===== src/rtl/apb_req_bridge.sv =====
// APB requester bridge: queued requests in, APB transfers out, responses back.
// Optional build macro APB_TIMEOUT_EN adds an ACCESS-phase timeout.
//
// Ports:
//   pclk, presetn          clock, async active-low reset
//   paddr..pstrb, psel     APB requester outputs (pnse tied 0)
//   pready/prdata/pslverr  completer inputs
//   req_*                  request valid/ready channel (REQ_DEPTH FIFO)
//   rsp_*                  response valid/ready channel (2-entry FIFO)
module apb_req_bridge #(
  parameter int ADDR_WIDTH     = 32,
  parameter int DATA_WIDTH     = 32,
  parameter int REQ_DEPTH      = 4,
  parameter int NUM_SEL        = 4,
  parameter int SEL_LSB        = 12,
  parameter int TIMEOUT_CYCLES = 256
) (
  input  logic                    pclk,
  input  logic                    presetn,
  output logic [ADDR_WIDTH-1:0]   paddr,
  output logic [2:0]              pprot,
  output logic                    pnse,
  output logic [NUM_SEL-1:0]      psel,
  output logic                    penable,
  output logic                    pwrite,
  output logic [DATA_WIDTH-1:0]   pwdata,
  output logic [DATA_WIDTH/8-1:0] pstrb,
  input  logic                    pready,
  input  logic [DATA_WIDTH-1:0]   prdata,
  input  logic                    pslverr,
  input  logic                    req_valid,
  output logic                    req_ready,
  input  logic                    req_write,
  input  logic [ADDR_WIDTH-1:0]   req_addr,
  input  logic [DATA_WIDTH-1:0]   req_wdata,
  input  logic [DATA_WIDTH/8-1:0] req_strb,
  input  logic [2:0]              req_prot,
  output logic                    rsp_valid,
  input  logic                    rsp_ready,
  output logic [DATA_WIDTH-1:0]   rsp_rdata,
  output logic                    rsp_err,
  output logic                    rsp_timeout
);

  localparam int SW = DATA_WIDTH / 8;
  localparam int SB = $clog2(NUM_SEL);
  localparam int PW = $clog2(REQ_DEPTH);
  localparam int QW = 1 + ADDR_WIDTH + DATA_WIDTH + SW + 3;
  localparam int RW = DATA_WIDTH + 2;

  localparam logic [1:0] S_IDLE   = 2'd0;
  localparam logic [1:0] S_SETUP  = 2'd1;
  localparam logic [1:0] S_ACCESS = 2'd2;

  logic [1:0] state_q, state_d;
  logic       is_access, fin_ok, fin_to, fin, launch;

  // ---------------- request FIFO ----------------
  logic [QW-1:0] rq_mem [REQ_DEPTH];
  logic [PW-1:0] rq_wp_q, rq_rp_q;
  logic [PW:0]   rq_cnt_q;
  logic          rq_empty, rq_full, rq_push;
  logic          rq_wr, rq_rd, have_req;
  logic [QW-1:0] rq_in, rq_head;

  logic                  h_write;
  logic [ADDR_WIDTH-1:0] h_addr;
  logic [DATA_WIDTH-1:0] h_wdata;
  logic [SW-1:0]         h_strb;
  logic [2:0]            h_prot;

  assign rq_empty  = (rq_cnt_q == '0);
  assign rq_full   = (rq_cnt_q == (PW+1)'(REQ_DEPTH));
  assign req_ready = presetn & ~rq_full;
  assign rq_push   = req_valid & req_ready;
  assign rq_in     = {req_write, req_addr, req_wdata,
                      req_strb, req_prot};

  // An empty FIFO forwards the incoming request so a
  // request can start SETUP in the cycle after it is taken.
  assign rq_head  = rq_empty ? rq_in : rq_mem[rq_rp_q];
  assign have_req = ~rq_empty | rq_push;
  assign rq_wr    = rq_push & ~(launch & rq_empty);
  assign rq_rd    = launch & ~rq_empty;

  assign {h_write, h_addr, h_wdata, h_strb, h_prot} = rq_head;

  always_ff @(posedge pclk) begin
    if (rq_wr) rq_mem[rq_wp_q] <= rq_in;
  end

  always_ff @(posedge pclk or negedge presetn) begin
    if (!presetn) begin
      rq_wp_q  <= '0;
      rq_rp_q  <= '0;
      rq_cnt_q <= '0;
    end else begin
      if (rq_wr) rq_wp_q <= rq_wp_q + 1'b1;
      if (rq_rd) rq_rp_q <= rq_rp_q + 1'b1;
      rq_cnt_q <= rq_cnt_q + (PW+1)'(rq_wr)
                           - (PW+1)'(rq_rd);
    end
  end

  // ---------------- response FIFO ----------------
  logic [RW-1:0] rs_mem [2];
  logic          rs_wp_q, rs_rp_q;
  logic [1:0]    rs_cnt_q;
  logic          rs_pop, rs_clear;
  logic [RW-1:0] rs_din;

  assign rsp_valid = (rs_cnt_q != 2'd0);
  assign rs_pop    = rsp_valid & rsp_ready;
  // Occupancy left after this cycle's pop, ignoring the
  // entry a completing transfer writes now. Keeping this
  // at zero before launching bounds the FIFO to 2 entries.
  assign rs_clear  = ((rs_cnt_q - {1'b0, rs_pop}) == 2'd0);

  assign {rsp_rdata, rsp_err, rsp_timeout} = rs_mem[rs_rp_q];

  assign rs_din = fin_ok
    ? {(pwrite ? {DATA_WIDTH{1'b0}} : prdata), pslverr, 1'b0}
    : {{DATA_WIDTH{1'b0}}, 2'b11};

  always_ff @(posedge pclk or negedge presetn) begin
    if (!presetn) begin
      rs_mem[0] <= '0;
      rs_mem[1] <= '0;
      rs_wp_q   <= 1'b0;
      rs_rp_q   <= 1'b0;
      rs_cnt_q  <= 2'd0;
    end else begin
      if (fin) begin
        rs_mem[rs_wp_q] <= rs_din;
        rs_wp_q         <= ~rs_wp_q;
      end
      if (rs_pop) rs_rp_q <= ~rs_rp_q;
      rs_cnt_q <= rs_cnt_q + {1'b0, fin} - {1'b0, rs_pop};
    end
  end

  // ---------------- transfer control ----------------
  assign is_access = (state_q == S_ACCESS);
  assign fin_ok    = is_access & pready;

`ifdef APB_TIMEOUT_EN
  localparam int TW = $clog2(TIMEOUT_CYCLES + 1);
  logic [TW-1:0] to_cnt_q;

  assign fin_to = is_access & ~pready &
                  (to_cnt_q == TW'(TIMEOUT_CYCLES - 1));

  always_ff @(posedge pclk or negedge presetn) begin
    if (!presetn)
      to_cnt_q <= '0;
    else if (launch)
      to_cnt_q <= '0;
    else if (is_access & ~pready)
      to_cnt_q <= to_cnt_q + 1'b1;
  end
`else
  assign fin_to = 1'b0;
`endif

  assign fin    = fin_ok | fin_to;
  assign launch = have_req & rs_clear &
                  ((state_q == S_IDLE) | fin);

  always_comb begin
    state_d = state_q;
    unique case (state_q)
      S_IDLE:   if (launch) state_d = S_SETUP;
      S_SETUP:  state_d = S_ACCESS;
      S_ACCESS: if (fin) state_d = launch ? S_SETUP : S_IDLE;
      default:  state_d = S_IDLE;
    endcase
  end

  always_ff @(posedge pclk or negedge presetn) begin
    if (!presetn) state_q <= S_IDLE;
    else          state_q <= state_d;
  end

  // ---------------- APB output registers ----------------
  logic [ADDR_WIDTH-1:0] paddr_q;
  logic [2:0]            pprot_q;
  logic [NUM_SEL-1:0]    psel_q, sel_dec;
  logic                  penable_q, pwrite_q;
  logic [DATA_WIDTH-1:0] pwdata_q;
  logic [SW-1:0]         pstrb_q;

  assign sel_dec = (NUM_SEL)'(1) << h_addr[SEL_LSB +: SB];

  always_ff @(posedge pclk or negedge presetn) begin
    if (!presetn) begin
      paddr_q   <= '0;
      pprot_q   <= '0;
      psel_q    <= '0;
      penable_q <= 1'b0;
      pwrite_q  <= 1'b0;
      pwdata_q  <= '0;
      pstrb_q   <= '0;
    end else if (launch) begin
      paddr_q   <= h_addr;
      pprot_q   <= h_prot;
      psel_q    <= sel_dec;
      penable_q <= 1'b0;
      pwrite_q  <= h_write;
      pwdata_q  <= h_wdata;
      pstrb_q   <= h_write ? h_strb : '0;
    end else if (state_q == S_SETUP) begin
      penable_q <= 1'b1;
    end else if (fin) begin
      psel_q    <= '0;
      penable_q <= 1'b0;
    end
  end

  assign paddr   = paddr_q;
  assign pprot   = pprot_q;
  assign pnse    = 1'b0;
  assign psel    = psel_q;
  assign penable = penable_q;
  assign pwrite  = pwrite_q;
  assign pwdata  = pwdata_q;
  assign pstrb   = pstrb_q;

endmodule


===== config.mk =====
export PLATFORM = asap7
export DESIGN_NAME = apb_req_bridge
export DESIGN_NICKNAME = d
export VERILOG_FILES = /design/src/rtl/apb_req_bridge.sv
export SDC_FILE = /design/constraint.sdc
export NUM_CORES = 1
export LEC_CHECK = 0
export BUFFER_PORTS_ARGS = -buffer_cell BUFx2_ASAP7_75t_R
export CAP_MARGIN = 20
export CORE_MARGIN = 1.5
export CORE_UTILIZATION = 57
export CORNER = TC
export CTS_BUF_LIST = BUFx8_ASAP7_75t_R
export CTS_CLUSTER_DIAMETER = 40
export DETAILED_ROUTE_END_ITERATION = 10
export PLACE_DENSITY_LB_ADDON = 0.1
export SYNTH_ARGS = -nofsm -noshare
export SYNTH_HDL_FRONTEND = slang
export SYNTH_SLANG_ARGS = --single-unit
export TNS_END_PERCENT = 20

===== constraint.sdc =====
# times in ps, capacitances in fF
create_clock -name pclk -period 480 [get_ports pclk]
set_input_delay 24 -clock pclk [delete_from_list [all_inputs] [get_ports pclk]]
set_output_delay 24 -clock pclk [all_outputs]
set_load 1 [all_outputs]

==> impl_metrics.tcl, run 1 <==
set metrics [dict create \
    status "complete, but fails checks" \
    violations "slew limit" \
    cap_violations 0 \
    num_rows 84 \
    port_buffers 222 \
    pwr_density_cell_nw_per_um2 17500 \
    grt_pass1_wl_mm 10.3 \
    r2r_end "pwdata[9]$_DFFE_PN0P_" \
    yosys_warnings 1 \
    track_usage_pct 11.4 \
    regToRegStartpoint "rq_rp_q[0]$_DFFE_PN0P_" \
    relSlewSlack_pct -0.101 \
    cp_slowest_stage_delay_ps 86 \
    dr.pass1.iters 4 \
    max_freq_mhz 2460 \
    worstPathArrival_ps 486 \
    avgSynthCellArea_um2 0.134 \
    setup_viol 0 \
    ios 224 \
    die-area_um2 679 \
    cp_top_family "compound AO/OA/AOI/OAI gates" \
    hold_start "prdata[31]" \
    synth.distinct_cells 31 \
    irDropWorstVdd_uv 7210 \
    die_w_um 26.1 \
    clkTransAtPathRegs_ps 15 \
    post-route-period-util_pct 84.6 \
    final_nets 3019 \
    cp.required_ps 560 \
    cts_setup_buffers 0 \
    syn_inst 2255 \
    final_cell_mix "585 x BUFx2, 472 x NAND2x1, 330 x OA21x2" \
    total_power_mw 6.28 \
    areaGrowthSynthToFinish_pct 18.6 \
    hold_viol_final 0 \
    clock-root-buffer "BUFx8" \
    cp-startpoint "rq_rp_q[0]$_DFFE_PN0P_" \
    cp-start-kind "flip-flop" \
    crit_type "flip-flop to flip-flop" \
    cts_sinks 446 \
    end_kind "flip-flop" \
    ff2ff_path_depth 5 \
    design.core.area_um2 522 \
    reg2reg_slack_ps 74 \
    clock_latency_ps 90 \
    grt_pass1_vias 20600 \
    min_path_cells 5 \
    htree_levels 2 \
    gp_congestion 0.554 \
    final.setup.tns_ps 0 \
    via_per_inst 7.10 \
    vias 22100 \
    antenna_left 0 \
    drcViolationCount 0 \
    path_cells "BUFx10 -> OA211x2 -> OR3x1 -> OA211x2 -> AO21x1" \
    clock_path_buffers 3 \
    drt-total-wl_mm 6.47 \
    drive_above_1_share_pct 43.4 \
    crit_slowest_cell "OA211x2" \
    cts_buffers 52 \
    first_iter_violations 517 \
    insertedDiodeCount 0 \
    cts_tree "done" \
    worstMarginPinSlew_ps 320 \
    ys_seq_area_share_pct 47.5 \
    cp_max_fo 120 \
    period_needed_ps 406 \
    slew_violations 4 \
    synthesis.area_um2 303 \
    hp-class "input port to flip-flop" \
    start_util_pct 58.1 \
    hold_path_end "rs_mem[67]$_DFFE_PN0P_" \
    fin_skew_ps 6.05 \
    grt_max_degree 171 \
    path_common_cell "OA211x2" \
    p_leak_nw 273 \
    die_h_um 26.1 \
    layout_commonest_cell "BUFx2" \
    overflow 0 \
    avgRoutedWirePerCell_um 2.07 \
    place_hpwl_mm 3.66 \
    crit_buf_inv 1 \
    rsz0062_at_grt "false" \
    ys_ff_latch 446 \
]
==> cell usage after synthesis <==
library cell | count | area [um2]
TIELOx1 | 1 | 0.0437
OA211x2 | 210 | 24.5
OR4x1 | 4 | 0.408
AO33x2 | 1 | 0.146
XNOR2x2 | 7 | 1.12
AO32x1 | 4 | 0.467
BUFx6f | 28 | 4.08
DFFASRHQNx1 | 158 | 59.9
NAND3x1 | 1 | 0.160
XOR2x2 | 2 | 0.321
DFFHQNx1 | 288 | 84.0
OAI22x1 | 2 | 0.292
BUFx2 | 104 | 7.58
NOR2x1 | 70 | 6.12
AO21x1 | 135 | 11.8
AND3x1 | 4 | 0.350
AND2x2 | 38 | 3.32
AND5x1 | 1 | 0.117
OR2x2 | 9 | 0.787
OA21x2 | 330 | 33.7
AO221x1 | 1 | 0.146
OA31x2 | 1 | 0.219
INVx1 | 266 | 11.6
OR3x1 | 73 | 6.39
NAND2x1 | 472 | 41.3
BUFx3 | 36 | 3.15
OAI21x1 | 5 | 0.583
FAx1 | 1 | 0.204
AND3x2 | 1 | 0.102
INVx2 | 1 | 0.0583
TIEHIx1 | 1 | 0.0437
==> how the worst max path moves through the flow <==
stage | to | slack (ps) | cells after the start
6_report | pwdata[9]$_DFFE_PN0P_ | 74 | 5
3_5_place_dp | psel[2]$_DFFE_PN0P_ | 112 | 6
2_1_floorplan | rq_cnt_q[2]$_DFF_PN0_ | 166 | 8
4_1_cts | rsp_rdata[4] | 96 | 4
5_1_grt | rsp_rdata[9] | 86 | 4
3_3_place_gp | psel[2]$_DFFE_PN0P_ | 117 | 6
==> area by class of cell <==
type | instances | area, um2
tie cells | 159 | 6.95
clock buffers | 66 | 11.5
repair buffers | 610 | 46.2
fillers | 2749 | 162
well taps | 168 | 4.90
clock inverters | 32 | 1.55
multi-input cells | 1372 | 133
inverters | 267 | 11.7
flip-flops and latches | 446 | 144
==> state kept, by name (all words and copies together) (netlist names), 2 cells and up <==
register  cells
rs_cnt_q      2
pprot         3
paddr        32
rq_rp_q       2
pwdata       32
psel          4
state_q       2
rq_wp_q       2
rs_mem       68
rq_cnt_q      3
rq_mem      288
pstrb         4
==> timing repair <==
item / in CTS / in global routing
endpoints found under the setup margin: 0 / 0
hold endpoints to repair: 457 / 4
gates resized for setup: 0 / 0
hold buffers: 361 / 3
==> cells by family after synthesis <==
| group | Yosys count | share of synthesized area (%) |
|---|---|---|
| xor gates and xnor gates | 9 | 0.476 |
| other | 2 | 0.0289 |
| buffers and inverters | 435 | 8.75 |
| and+or+nand+nor | 673 | 19.5 |
| AOI/OAI and AO/OA | 689 | 23.7 |
| DFF | 446 | 47.5 |
| adders and majority gates | 1 | 0.0674 |
==> tightest hold or removal path: cells and delay by family <==
kind | cells | cell delay, ps
buffers and inverters | 3 | 48
and+or+nand+nor | 1 | 18
AOI/OAI and AO/OA | 1 | 19
==> power breakdown <==
| part | total (mW) | switching, mW | internal, mW | leakage, nW |
|---|---|---|---|---|
| Sequential | 2.39 | 0.383 | 2.00 | 92.1 |
| Combinational | 3.03 | 1.30 | 1.73 | 164 |
| Clock | 0.863 | 0.387 | 0.476 | 16.8 |
==> stage by stage <==
stage / utilization, % / hold WS [ps] / area (um2) / setup WS (ps) / instances
floorplan: - / 2.84 / 310 / 166 / 2412
global route: 68.9 / 1.46 / 359 / 86.1 / 3120
finish: 68.9 / 7.35 / 359 / 74.1 / 3120
global placement: 61.3 / 34.8 / 320 / 117 / 2658
detailed placement: 61.3 / 35.7 / 320 / 112 / 2658
CTS: 68.8 / 0.0374 / 359 / 96.4 / 3117
==> metal layers <==
metal | global-route usage, % | up-vias | wire [um] | part of all wire, %
M7 | 0.0579 | - | 3 | 0.046
M6 | 0.0275 | 2 | 1 | 0.015
M5 | 2.51 | 2 | 225 | 3.5
M4 | 2.54 | 216 | 656 | 10
M3 | 23.4 | 1284 | 3150 | 49
M2 | 27.1 | 12100 | 2430 | 38
M1 | - | 8520 | - | -
Power figures use the tool's default switching activity.
==> inputs of run 2 (changes only) <==
- ABC_AREA: not set -> 1
- clock period: 480 -> 410 ps (I/O delays scaled with it)
==> run 2 against run 1 <==
Against the previous run:
- the flow now finishes without violations
- via count increased by 1.3%
- synthesized area increased by 8.4%
- design area increased by 6.6%
- worst hold slack got worse by 2.4 ps
- sequential power increased by 17%
- fmax increased by 10%
- synthesized cell count increased by 6.1%
- power increased by 14%
- clock skew decreased by 0.11 ps
- critical path depth increased by 3
- core utilization decreased by 1.6 points
- die area increased by 7.4%
- critical endpoint is now rq_mem[1][34]$_DFFE_PP_
==> impl_metrics.tcl, run 2 <==
set metrics [dict create \
    status "finished clean" \
    clock-root-buffer "BUFx8" \
    crit_type "flip-flop to flip-flop" \
    end_kind "flip-flop" \
    synth.most_common_cell "NOR2x1" \
    start_util_pct 57.6 \
    die_h_um 27.0 \
    cts_sinks 446 \
    worstMarginPinSlew_ps 236 \
    relSlewSlack_pct 26.2 \
    layout_commonest_cell "BUFx2" \
    synth.area.top_cells "DFFHQNx1 26%, DFFASRHQNx1 18%, NOR2x1 15%" \
    cts_buffers 53 \
    seq_power_share_pct 39.1 \
    cp-start-kind "flip-flop" \
    p_clk_share_pct 13.3 \
    p_leak_nw 287 \
    grt_max_degree 103 \
    pwr_density_cell_nw_per_um2 18700 \
    drcViolationCount 0 \
    ys.flop_type "DFFHQNx1" \
    grt_pass1_vias 21700 \
    regToRegStartpoint "rq_cnt_q[0]$_DFF_PN0_" \
    antenna_left 0 \
    synth_area_leader_cell "DFFHQNx1" \
    cp_max_fo 92 \
    stdcell_count 3219 \
    track_usage_pct 10.8 \
    largest_reg_flops 288 \
    final_cell_mix "601 x BUFx2, 566 x NOR2x1, 303 x AOI21x1" \
    synthesis.area_um2 328 \
    wl_m3_mm 3.31 \
    fin_skew_ps 5.94 \
    die-area_um2 729 \
    gp_congestion 0.550 \
    design.core.area_um2 570 \
    cap_violations 0 \
    cp.required_ps 488 \
    period_needed_ps 368 \
    first_iter_violations 391 \
    worst_slack_ps 41.9 \
    clkTransAtPathRegs_ps 15 \
    overflow 0 \
    async_reset_ff_share_pct 35.4 \
    syn_inst 2393 \
    routedLengthm2_mm 2.48 \
    fin_util_pct 67.2 \
    htree_levels 2 \
    via_per_inst 6.97 \
    clock_path_buffers 3 \
    p_int_mw 4.24 \
    slew_violations 0 \
    drive_above_1_share_pct 24.7 \
    max_freq_mhz 2720 \
    avgRoutedWirePerCell_um 2.02 \
    synth_common_cells "566 x NOR2x1, 303 x AOI21x1, 288 x DFFHQNx1" \
    yosysTopAreaCellShare_pct 25.6 \
    worstPathArrival_ps 446 \
    setup_viol 0 \
    post_cts_resize_count 0 \
    pre_cts_ws_ps 69.4 \
    largest_registers "rq_mem x288, rs_mem x68" \
    hold_start "prdata[27]" \
    dr_wl_m4_um 509 \
    rsz0062_at_grt "false" \
    final.setup.tns_ps 0 \
    num_rows 88 \
    irDropWorstVdd_uv 9690 \
    synth.distinct_cells 28 \
    yosys_warnings 1 \
    vias 22400 \
    grt_pass1_wl_mm 10.6 \
    ys_ff_latch 446 \
    die_w_um 27.0 \
    areaGrowthSynthToFinish_pct 16.6 \
    dr.pass1.iters 5 \
    switching_share_pct 40.9 \
    top_register "rq_mem" \
    pwr-share-comb_pct 47.6 \
    hp-class "input port to flip-flop" \
    port_buffers 222 \
    insertedDiodeCount 0 \
    cp-startpoint "rq_cnt_q[0]$_DFF_PN0_" \
    drt-total-wl_mm 6.51 \
    switchingPower_mw 2.93 \
    avgSynthCellArea_um2 0.137 \
    clock_latency_ps 89 \
    ys_seq_area_share_pct 43.8 \
    hold_viol_final 0 \
    place_hpwl_mm 4.06 \
    ios 224 \
    cts_tree "done" \
    final_nets 3119 \
    dpl.cell_count 2749 \
    post-route-period-util_pct 89.8 \
]
## run 2: stage by stage
step,total power [mW],cell area [um2],hold slack (ps)
detailed placement,6.19,343,27.1
CTS,7.19,383,0.337
global placement,6.14,343,27.2
finish,7.17,383,4.93
floorplan,5.68,335,-0.663
global route,7.46,383,0.901
## run 2: cell families (layout without fill, tap and decap cells)
logic type      after synthesis  after routing  share of synthesized area [%]
compound gates              795            795                           27.3
simple gates                733            733                           20.1
flops                       446            446                           43.8
buf+inv                     406            899                           8.17
xor+xnor                     10             10                          0.488
other cells                   2            159                         0.0266
fa+ha+maj                     1              1                         0.0622
## run 2: repair_timing
item,CTS,global route
setup buffers,0,0
endpoints found under the hold margin,446,0
hold buffers,380,0
## run 2: final timing paths
| check | to | slack [ps] | cells past startpoint |
|---|---|---|---|
| worst max-delay path | rq_mem[1][34]$_DFFE_PP_ | 42 | 8 |
| worst min-delay path | rs_mem[29]$_DFFE_PN0P_ | 5 | 6 |
| worst max register to register | rq_mem[1][34]$_DFFE_PP_ | 42 | 8 |
| worst min register to register | rq_mem[2][71]$_DFFE_PP_ | 52 | 1 |
| max in group asynchronous | pwdata[9]$_DFFE_PN0P_ | 259 | 6 |
| min in group asynchronous | rs_mem[62]$_DFFE_PN0P_ | 14 | 5 |
## run 2: critical path, cell delays in order (launching register included)
cell	delay [ps]
DFFASRHQNx1	82
NAND2x2	30
NOR2x2	32
NAND2x2	46
NAND3x2	22
BUFx24	39
NOR2x1	24
BUFx2	25
AOI21x1	8
## run 2: cell type report
type	count	area [um2]
flip-flops and latches	446	144
tie cells	159	6.95
clock inverters	30	1.37
fillers	2967	187
inverters	166	7.38
multi-input cells	1539	158
well taps	176	5.13
repair buffers	643	50.1
clock buffers	60	10.5
## run 2: power by group through the flow
stage / Combinational (mW) / Clock (mW) / Sequential, mW
finish: 3.41 / 0.956 / 2.80
global route: 3.61 / 1.01 / 2.84
CTS: 3.42 / 0.967 / 2.80
detailed placement: 3.34 / 0 / 2.84
global placement: 3.31 / 0 / 2.83
floorplan: 2.89 / 0 / 2.80
## run 2: metal layers
metal  part of all wire, %  track usage, %
M7                       0               0
M2                      38            25.1
M6                       0               0
M5                     3.2            2.45
M4                     7.8            2.07
M3                      51            22.7
==> inputs of run 3 (changes only) <==
- CORE_ASPECT_RATIO: not set -> 1.2
==> run 3 against run 2 <==
Against the previous run:
- sequential power about the same
- cell count rose by 1.1%
- via count decreased by 0.29%
==> impl_metrics.tcl, run 3 (same netlist as run 2, synthesis figures left out) <==
set metrics [dict create \
    cp-start-kind "flip-flop" \
    clock_path_buffers 3 \
    pre_cts_ws_ps 65.2 \
    cts_buffers 51 \
    grt_pass1_wl_mm 10.6 \
    hp-class "input port to flip-flop" \
    drt-total-wl_mm 6.49 \
    htree_levels 2 \
    top_register "rq_mem" \
    relSlewSlack_pct 12.9 \
    period_needed_ps 381 \
    ios 224 \
    overflow 0 \
    drcViolationCount 0 \
    worst_slack_ps 28.6 \
    cts_sinks 446 \
    postPlaceCellArea_um2 343 \
    areaGrowthSynthToFinish_pct 17.3 \
    path_cells "NAND2x2 -> OAI21x1 -> NOR2x2 -> NAND3x2 -> BUFx6f -> NOR2x1 -> BUFx2 -> AOI21x1" \
    min_path_cells 6 \
    gp_congestion 0.549 \
    dr.pass1.iters 4 \
    status "finished clean" \
    post_cts_resize_count 0 \
    vias 22400 \
    max_freq_mhz 2620 \
    stdcell_area_um2 385 \
    worstPathArrival_ps 450 \
    port_buffers 222 \
    hold_viol_final 0 \
    grt_max_degree 103 \
    cp.required_ps 478 \
    drive_above_1_share_pct 25.5 \
    pwr_density_cell_nw_per_um2 18800 \
    dpl.cell_count 2766 \
    cp_slowest_stage_delay_ps 82 \
    final_cell_mix "615 x BUFx2, 566 x NOR2x1, 303 x AOI21x1" \
    largest_registers "rq_mem x288, rs_mem x68" \
    die_w_um 24.9 \
    first_iter_violations 254 \
    clkTransAtPathRegs_ps 15 \
    p_leak_nw 288 \
    ff2ff_path_depth 8 \
    start_util_pct 57.9 \
    irDropWorstVdd_uv 10300 \
    end_kind "flip-flop" \
    fin_util_pct 67.9 \
    crit_type "flip-flop to flip-flop" \
    place_hpwl_mm 4.11 \
    stdcell_count 3255 \
    layout_commonest_cell "BUFx2" \
    die-area_um2 730 \
    final_nets 3132 \
    post-route-period-util_pct 93.0 \
    cts_tree "done" \
    grt_pass1_vias 21400 \
    num_rows 96 \
    via_per_inst 6.87 \
    crit_slowest_cell "DFFASRHQNx1" \
    slew_violations 0 \
    rsz0062_at_grt "false" \
    design.core.area_um2 567 \
    cap_violations 0 \
    fin_skew_ps 5.62 \
    die_h_um 29.3 \
    largest_reg_flops 288 \
    clock-root-buffer "BUFx8" \
    avgRoutedWirePerCell_um 1.99 \
    cp_max_fo 64 \
    final.setup.tns_ps 0 \
    clock_latency_ps 88 \
    insertedDiodeCount 0 \
    track_usage_pct 10.8 \
    worstMarginPinSlew_ps 279 \
    antenna_left 0 \
    setup_viol 0 \
]
run 3: worst max-delay path: cells and delay by family, from the launching register on:
family	cells	cell delay [ps]
and+or+nand+nor	4	120
DFF	1	82
buffers and inverters	2	76
AOI/OAI and AO/OA	2	32
run 3: timing repair:
item / 4_1_cts / 5_1_grt
endpoints found under the hold margin: 523 / 1
hold buffers: 393 / 1
setup buffers: 0 / 0
run 3: layer usage:
| metal | up-vias | part of all wire (%) | track usage (%) | wire, um |
|---|---|---|---|---|
| M6 | 2 | 0 | 0 | 0 |
| M5 | 4 | 3.1 | 2.28 | 200 |
| M1 | 8813 | - | - | - |
| M7 | - | 0.12 | 0.106 | 8 |
| M4 | 209 | 8.0 | 2.19 | 517 |
| M3 | 985 | 51 | 23.0 | 3330 |
| M2 | 12400 | 37 | 24.7 | 2430 |
run 3: power breakdown:
part	switching (mW)	internal, mW
registers	0.457	2.34
logic	2.03	1.38
clock network	0.459	0.571
run 3: path summary, 6_finish.rpt:
path,start,end,slack [ps]
setup / recovery,rq_cnt_q[0]$_DFF_PN0_,rq_mem[3][33]$_DFFE_PP_,29
hold / removal,prdata[30],rs_mem[32]$_DFFE_PN0P_,7
setup reg to reg,rq_cnt_q[0]$_DFF_PN0_,rq_mem[3][33]$_DFFE_PP_,29
hold reg to reg,rq_mem[1][5]$_DFFE_PP_,rq_mem[1][5]$_DFFE_PP_,52
max in group asynchronous,presetn,paddr[3]$_DFFE_PN0P_,337
min in group asynchronous,presetn,pstrb[2]$_DFFE_PN0P_,16
run 3: area by class of cell:
type                    count  area (um2)
clock buffers              68        11.9
clock inverters            27        1.31
fillers                  2916         182
inverters                 166        7.38
multi-input cells        1539         158
flip-flops and latches    446         144
well taps                 192        5.60
tie cells                 159        6.95
repair buffers            658        50.5
run 3: per-stage QoR:
stage | total power, mW | hold slack (ps)
final | 7.23 | 6.70
after global routing | 7.51 | 1.27
after CTS | 7.26 | 0.211
after detailed placement | 6.18 | 25.2
after global placement | 6.13 | 24.6
after floorplan | 5.68 | -0.663
